--- config.mk ---
export PLATFORM = asap7
export DESIGN_NAME = multiword_add_sequencer
export DESIGN_NICKNAME = d
export VERILOG_FILES = /design/src/rtl/multiword_add_sequencer.sv
export SDC_FILE = /design/constraint.sdc
export NUM_CORES = 1
export LEC_CHECK = 0
export BUFFER_PORTS_ARGS = -buffer_cell BUFx4_ASAP7_75t_R
export CELL_PAD_IN_SITES_DETAIL_PLACEMENT = 0
export CELL_PAD_IN_SITES_GLOBAL_PLACEMENT = 1
export CORE_MARGIN = 1.5
export CORE_UTILIZATION = 45
export CORNER = BC
export DETAILED_ROUTE_END_ITERATION = 10
export PLACE_DENSITY_LB_ADDON = 0.1
export SYNTH_ARGS = -nofsm -noshare
export SYNTH_HDL_FRONTEND = slang
export SYNTH_HIERARCHICAL = 1
export SYNTH_MINIMUM_KEEP_SIZE = 0
export SYNTH_SLANG_ARGS = --single-unit
--- constraint.sdc ---
# times in ps, capacitances in fF
create_clock -name clk -period 398 [get_ports clk]
set_input_delay 59.7 -clock clk [delete_from_list [all_inputs] [get_ports clk]]
set_output_delay 59.7 -clock clk [all_outputs]
set_load 2 [all_outputs]
--- src/rtl/multiword_add_sequencer.sv ---
// Wide add/subtract engine: one NUMBITS carry-lookahead slice is stepped
// LSW-first over NUMWORDS words, carrying through a register between slices.

module nBitCLAdder #(
    parameter int NUMBITS = 8
) (
    input  logic [NUMBITS-1:0] a,
    input  logic [NUMBITS-1:0] b,
    input  logic               c_in,
    output logic [NUMBITS-1:0] s,
    output logic               c_out
);
    localparam int NG = NUMBITS / 4;

    logic [NUMBITS-1:0] g;
    logic [NUMBITS-1:0] p;
    logic [NUMBITS:0]   c;

    assign g    = a & b;
    assign p    = a ^ b;
    assign c[0] = c_in;

    // Full lookahead inside each 4-bit group, groups chained on c[4k].
    for (genvar k = 0; k < NG; k++) begin : g_grp
        localparam int B = 4 * k;
        assign c[B+1] = g[B]
                      | (p[B] & c[B]);
        assign c[B+2] = g[B+1]
                      | (p[B+1] & g[B])
                      | (p[B+1] & p[B] & c[B]);
        assign c[B+3] = g[B+2]
                      | (p[B+2] & g[B+1])
                      | (p[B+2] & p[B+1] & g[B])
                      | (p[B+2] & p[B+1] & p[B] & c[B]);
        assign c[B+4] = g[B+3]
                      | (p[B+3] & g[B+2])
                      | (p[B+3] & p[B+2] & g[B+1])
                      | (p[B+3] & p[B+2] & p[B+1] & g[B])
                      | (p[B+3] & p[B+2] & p[B+1] & p[B] & c[B]);
    end

    assign s     = p ^ c[NUMBITS-1:0];
    assign c_out = c[NUMBITS];
endmodule

module multiword_add_sequencer #(
    parameter int NUMBITS  = 8,
    parameter int NUMWORDS = 4
) (
    input  logic                         clk,
    input  logic                         reset_n,
    input  logic                         in_valid,
    output logic                         in_ready,
    input  logic [NUMBITS*NUMWORDS-1:0]  a_in,
    input  logic [NUMBITS*NUMWORDS-1:0]  b_in,
    input  logic                         sub_in,
    output logic                         out_valid,
    input  logic                         out_ready,
    output logic [NUMBITS*NUMWORDS-1:0]  s_out,
    output logic                         c_out,
    output logic                         ovf_out,
    output logic                         busy
);
    localparam int W    = NUMBITS * NUMWORDS;
    localparam int IDXW = (NUMWORDS > 1) ? $clog2(NUMWORDS) : 1;
    localparam logic [IDXW-1:0] IDX_LAST = IDXW'(NUMWORDS - 1);
    localparam logic [IDXW-1:0] IDX_ONE  = IDXW'(1);

    if ((NUMBITS % 4) != 0 || NUMWORDS < 1) begin : g_bad_param
        $fatal(1, "multiword_add_sequencer: NUMBITS must be a multiple of 4, NUMWORDS >= 1");
    end

    typedef enum logic [1:0] {
        IDLE,
        RUN,
        DONE
    } state_e;

    state_e          state_q, state_d;
    logic [IDXW-1:0] idx_q, idx_d;
    logic            carry_q, carry_d;
    logic [W-1:0]    a_q, a_d;
    logic [W-1:0]    b_q, b_d;
    logic [W-1:0]    s_q, s_d;
    logic            c_q, c_d;
    logic            ovf_q, ovf_d;
    logic            valid_q, valid_d;

    int                 base;
    logic [NUMBITS-1:0] add_a;
    logic [NUMBITS-1:0] add_b;
    logic [NUMBITS-1:0] add_s;
    logic               add_c;

    assign base  = int'(idx_q) * NUMBITS;
    assign add_a = a_q[base +: NUMBITS];
    assign add_b = b_q[base +: NUMBITS];

    nBitCLAdder #(
        .NUMBITS(NUMBITS)
    ) u_adder (
        .a    (add_a),
        .b    (add_b),
        .c_in (carry_q),
        .s    (add_s),
        .c_out(add_c)
    );

    always_comb begin
        state_d = state_q;
        idx_d   = idx_q;
        carry_d = carry_q;
        a_d     = a_q;
        b_d     = b_q;
        s_d     = s_q;
        c_d     = c_q;
        ovf_d   = ovf_q;
        valid_d = valid_q;
        case (state_q)
            IDLE: begin
                if (in_valid) begin
                    // Subtract is A + ~B + 1: invert B once, seed carry.
                    a_d     = a_in;
                    b_d     = b_in ^ {W{sub_in}};
                    carry_d = sub_in;
                    idx_d   = '0;
                    s_d     = '0;
                    state_d = RUN;
                end
            end
            RUN: begin
                s_d[base +: NUMBITS] = add_s;
                carry_d = add_c;
                idx_d   = idx_q + IDX_ONE;
                if (idx_q == IDX_LAST) begin
                    c_d     = add_c;
                    ovf_d   = (a_q[W-1] == b_q[W-1])
                            && (add_s[NUMBITS-1] != a_q[W-1]);
                    valid_d = 1'b1;
                    idx_d   = '0;
                    state_d = DONE;
                end
            end
            DONE: begin
                if (out_ready) begin
                    valid_d = 1'b0;
                    state_d = IDLE;
                end
            end
            default: begin
                state_d = IDLE;
            end
        endcase
    end

    always_ff @(posedge clk or negedge reset_n) begin
        if (!reset_n) begin
            state_q <= IDLE;
            idx_q   <= '0;
            carry_q <= 1'b0;
            a_q     <= '0;
            b_q     <= '0;
            s_q     <= '0;
            c_q     <= 1'b0;
            ovf_q   <= 1'b0;
            valid_q <= 1'b0;
        end else begin
            state_q <= state_d;
            idx_q   <= idx_d;
            carry_q <= carry_d;
            a_q     <= a_d;
            b_q     <= b_d;
            s_q     <= s_d;
            c_q     <= c_d;
            ovf_q   <= ovf_d;
            valid_q <= valid_d;
        end
    end

    assign in_ready  = (state_q == IDLE);
    assign busy      = (state_q != IDLE);
    assign out_valid = valid_q;
    assign s_out     = s_q;
    assign c_out     = c_q;
    assign ovf_out   = ovf_q;
endmodule

==> metrics, run 1 <==
WL/cell=2.00 µm; antenna viol nets, final=0; Hold Path Cell Cnt=2; M3 wire len=781 µm; vias in the first global route=5049; pin count of the biggest net entering global routing=105; Reg clk slew, reported paths=24 ps; CP startpoint kind=register; wl on M2=691 µm; RSZ-0062 raised after global routing=false; Via Count=5455; filler cell count=958; final net count=816; vias per cell=6.45; Max Cap Viol=0; Total Power=2.59 mW; Ys Warns=33; highest metal used=M5; list of most frequent post-synthesis cells=DFFASRHQNx1 (104), INVx1 (70), AO21x1 (60); Cells after Synth=543; cell leakage power=50.2 nW; Slew headroom=0.240; final setup vio count=0; FF/Latch Area=39.4 µm²; distinct cell type count of the synthesized netlist=36; Setup CP Type=reg2reg; Die H=16.5 µm; HP Start=a_in[20]; share of post-route cells with drive strength above 1=0.354; Synth area leaders=DFFASRHQNx1 (48%), AO21x1 (6.4%), NAND2x1 (5.4%), OA21x2 (4.2%), AO22x1 (4.2%); VDD IR max=8.08 mV; antenna fix cells=0; DP Cell Count=830; register area share after synthesis=0.480; Data arrival, critical path=392 ps; Core Area=178 µm²; post-synthesis async set-or-reset flop share=1.00; io pins=106; TritonCTS clock tree=built; most common cell in the netlist=DFFASRHQNx1; Max Root-Sink Buffers=2; Yosys top cell area share=0.480; Period minus WS final=354 ps; Synth area leader=DFFASRHQNx1; die width=16.5 µm; fin. max-slew vios=0; root buffer cell=BUFx4; final total negative setup slack=0 ps; Layout Cells excl Fill=846; final hold vios=0; RD Place Congestion=0.549; GRT Total Usage=0.0766; CTS buffer count=9; hold-fix buffer count after cts=0; Final period util=0.890; synthesized area=82.1 µm²; pre-CTS WS=48.1 ps; final worst setup slack=43.6 ps; Max Clock Freq=2.82 GHz; Worst Clk Skew=4.18 ps; PD cells=25700 mW/mm²; worst skew pair latency=51 ps; crit end category=register; drt drc=0; post-cts repair resize count=0; gr ovfl total=0; Main synth FF type=DFFASRHQNx1; H-tree depth reported by CTS=3; first-pass GRT wire length=2.64 mm; Worst Max-Slew Pin Slew=243 ps; outcome=completed; origin of the critical flop-to-flop path=idx_q[0]; footprint of the multi-input gates=36.5 µm²; syn_area_per_cell=0.151 µm²; I/O Buffers=105; P&R area growth vs syn=22.6%; Synth Register Bits=104; postcts setup bufs=0; Hold Crit Class=in2reg; setup slack, reg-to-reg=44 ps; M4 wire len=146 µm; WHS Endpoint=a_q[20]; cell row count=49; Reg2Reg Depth=12; post-DP HPWL=1.28 mm; First DRT Iteration DRCs=167; Initial Util=0.462; r2r endpoint=ovf_out; Die Area=273 µm²; Post-Route WL=1.70 mm; crit-path max FO=25; TritonCTS Sinks=104; First-pass DRT Iterations=4; CP Data Required Time=435 ps
sequential cells by signal (all words and copies together), names as in the netlist:
name and count:
a_q 32, b_q 32, idx_q 2, ovf_out 1, out_valid 1, state_q 2
carry_q 1, c_out 1, s_out 32
how the worst max path moves through the flow:
stage,startpoint,end,slack (ps)
2_1_floorplan,idx_q[1],ovf_out,55
3_3_place_gp,idx_q[0],ovf_out,54
3_5_place_dp,idx_q[0],ovf_out,48
4_1_cts,idx_q[0],ovf_out,44
6_report,idx_q[0],ovf_out,44
5_1_grt,idx_q[0],ovf_out,33
layout make-up:
class / count / area share
Clock buffer: 11 / 0.0138
Clock inverter: 5 / 0.00941
Inverter: 73 / 0.0326
Multi-Input combinational cell: 335 / 0.362
Sequential cell: 104 / 0.391
Tap cell: 98 / 0.0284
Tie cell: 104 / 0.0452
Timing Repair Buffer: 116 / 0.117
power by group:
group	leakage [nW]	switching, mW	internal (mW)	total (mW)
registers	12.0	0.124	0.651	0.775
logic	36.6	0.782	0.791	1.57
clock network	1.57	0.146	0.0998	0.245
total	50.2	1.05	1.54	2.59
layer usage:
layer / track usage / vias to the layer above
M1: - / 2054
M2: 0.187 / 3041
M3: 0.141 / 288
M4: 0.0258 / 72
M5: 0.0230 / 0
M6: 0 / 0
M7: 0 / -
placed cells by master (no fill, tap or decap), types with 3 or more instances in the layout:
| master | instances |
|---|---|
| INVx1 | 70 |
| NAND2x1 | 51 |
| MAJx2 | 3 |
| OA211x2 | 17 |
| TIEHIx1 | 104 |
| FAx1 | 4 |
| BUFx4 | 114 |
| OR3x1 | 5 |
| OR2x2 | 8 |
| OAI21x1 | 10 |
| XNOR2x2 | 19 |
| INVx5 | 3 |
| DFFASRHQNx1 | 104 |
| OA21x2 | 34 |
| AND2x2 | 11 |
| INVx3 | 3 |
| AND3x1 | 5 |
| AO21x1 | 60 |
| XOR2x2 | 20 |
| NOR2x1 | 37 |
| AO22x1 | 26 |
| AO22x2 | 8 |
| BUFx3 | 9 |
critical path, cell delays in order, from the launching register on:
cell	delay [ps]
DFFASRHQNx1	79
BUFx6f	32
NAND2x1	7
OA211x2	26
AO21x1	24
AO22x1	22
OA222x2	24
AO21x1	19
AO21x2	22
XNOR2x1	23
OR3x1	22
OA211x2	26
AOI21x1	9
logic make-up after synthesis:
kind of cell    after synthesis  synth area share
buf+inv                     103            0.0754
compound gates              162             0.212
xor+xnor                     41            0.0804
fa+ha+maj                     7            0.0147
flops                       104             0.480
simple gates                125             0.136
other cells                   1          0.000532
per-stage QoR:
step | area [µm²] | utilization | hold slack [ps]
floorplan | 86.6 | - | 37.0
global placement | 98.4 | 0.553 | 38.4
detailed placement | 98.4 | 0.553 | 38.6
CTS | 101 | 0.566 | 21.8
global route | 101 | 0.566 | 19.6
finish | 101 | 0.566 | 23.3
Power figures use the tool's default switching activity.
==> inputs of run 2 (changes only) <==
CORE_UTILIZATION = 46   (was 45)
==> metrics, run 2 (synthesis gave the netlist of run 1 again) <==
outcome=completed; post-DP HPWL=1.27 mm; worst hold margin=21.0 ps; commonest cells after routing, fill and taps aside=BUFx4 (114), DFFASRHQNx1 (104), TIEHIx1 (104); vias per cell=6.38; GRT Total Usage=0.0778; WL/cell=1.99 µm; vias in the first global route=4963; cell leakage power=49.7 nW; Final period util=0.912; P&R area growth vs syn=22.4%; antenna viol nets, final=0; First-pass DRT Iterations=3; crit end category=register; final net count=815; Max Root-Sink Buffers=2; PD cells=25700 mW/mm²; post-cts repair resize count=0; setup slack, reg-to-reg=35 ps; pin count of the biggest net entering global routing=105; Setup CP Type=reg2reg; antenna fix cells=0; Data arrival, critical path=401 ps; most common cell after layout, fill and taps aside=BUFx4; Slew headroom=0.204; r2r endpoint=ovf_out; slowest stage cell on the critical path=DFFASRHQNx1; Hold Crit Class=in2async; final total negative setup slack=0 ps; Max Cap Viol=0; drt drc=0; Util after Layout=0.570; Critical path buffers and inverters=1; Reg clk slew, reported paths=25 ps; crit-path max FO=25; first-pass GRT wire length=2.64 mm; H-tree depth reported by CTS=3; VDD IR max=7.47 mV; Largest delay share family, worst path=compound AO/OA/AOI/OAI gates; Max Clock Freq=2.75 GHz; gr ovfl total=0; CP peak stage delay=76 ps; share of post-route cells with drive strength above 1=0.353; First DRT Iteration DRCs=171; worst skew pair latency=52 ps; Via Count=5387; CTS buffer count=9; Worst Clk Skew=4.52 ps; Die Area=268 µm²; TritonCTS clock tree=built; die width=16.4 µm; cell row count=49; fin. max-slew vios=0; CP Data Required Time=436 ps; Period minus WS final=363 ps; Post-Route WL=1.68 mm; TritonCTS Sinks=104; crit-path cells=BUFx3, NAND2x1, OA211x2, AO21x1, AO22x1, OA222x2, AO21x1, AO21x2, XNOR2x1, OR3x1, OA211x2, AOI21x1; Initial Util=0.466; final setup vio count=0; root buffer cell=BUFx4; Reg2Reg Depth=12; Worst Max-Slew Pin Slew=255 ps; RD Place Congestion=0.533; final hold vios=0; hold-fix buffer count after cts=0; origin of the critical flop-to-flop path=idx_q[0]; postcts setup bufs=0; Core Area=176 µm²; Die H=16.4 µm; CP startpoint kind=register; I/O Buffers=105; RSZ-0062 raised after global routing=false; io pins=106
run 2: worst max path at each step:
stage,from,end,slack (ps),depth (start not counted)
2_1_floorplan,idx_q[1],ovf_out,55,14
3_3_place_gp,idx_q[0],ovf_out,46,12
3_5_place_dp,idx_q[0],ovf_out,43,12
4_1_cts,idx_q[0],ovf_out,38,12
5_1_grt,idx_q[0],ovf_out,25,12
6_report,idx_q[0],ovf_out,35,12
run 2: routing by layer:
layer | up-vias | global-route usage | wire length (µm)
M4 | 61 | 0.0235 | 139
M3 | 290 | 0.146 | 788
M7 | - | 0 | 0
M6 | 0 | 0 | 0
M1 | 2051 | - | -
M5 | 0 | 0.0277 | 74
M2 | 2985 | 0.186 | 682
run 2: area by class of cell:
cell class | instances | area (µm²)
multi-input cells | 335 | 36.5
clock buffers | 9 | 0.919
inverters | 73 | 3.28
fillers | 949 | 75.9
well taps | 98 | 2.86
repair buffers | 115 | 11.6
flip-flops and latches | 104 | 39.4
clock inverters | 7 | 1.39
tie cells | 104 | 4.55
run 2: worst register-to-register path, stage by stage, from the launching register on:
cell	delay (ps)
DFFASRHQNx1	76
BUFx3	42
NAND2x1	13
OA211x2	26
AO21x1	24
AO22x1	23
OA222x2	25
AO21x1	19
AO21x2	22
XNOR2x1	22
OR3x1	23
OA211x2	26
AOI21x1	9
run 2: through the flow:
| step | cell area [µm²] | instances | total power [mW] | worst slack, ps |
|---|---|---|---|---|
| 6_report | 101 | 845 | 2.59 | 34.8 |
| 5_1_grt | 101 | 845 | 2.69 | 25.3 |
| 4_1_cts | 101 | 845 | 2.60 | 38.2 |
| 3_5_place_dp | 98.3 | 829 | 2.38 | 42.5 |
| 3_3_place_gp | 98.3 | 829 | 2.37 | 46.4 |
| 2_1_floorplan | 86.6 | 646 | 2.07 | 54.7 |
run 2: power by group:
part	switching, mW	internal, mW	total, mW
clock network	0.151	0.0709	0.222
registers	0.122	0.651	0.773
logic	0.794	0.799	1.59
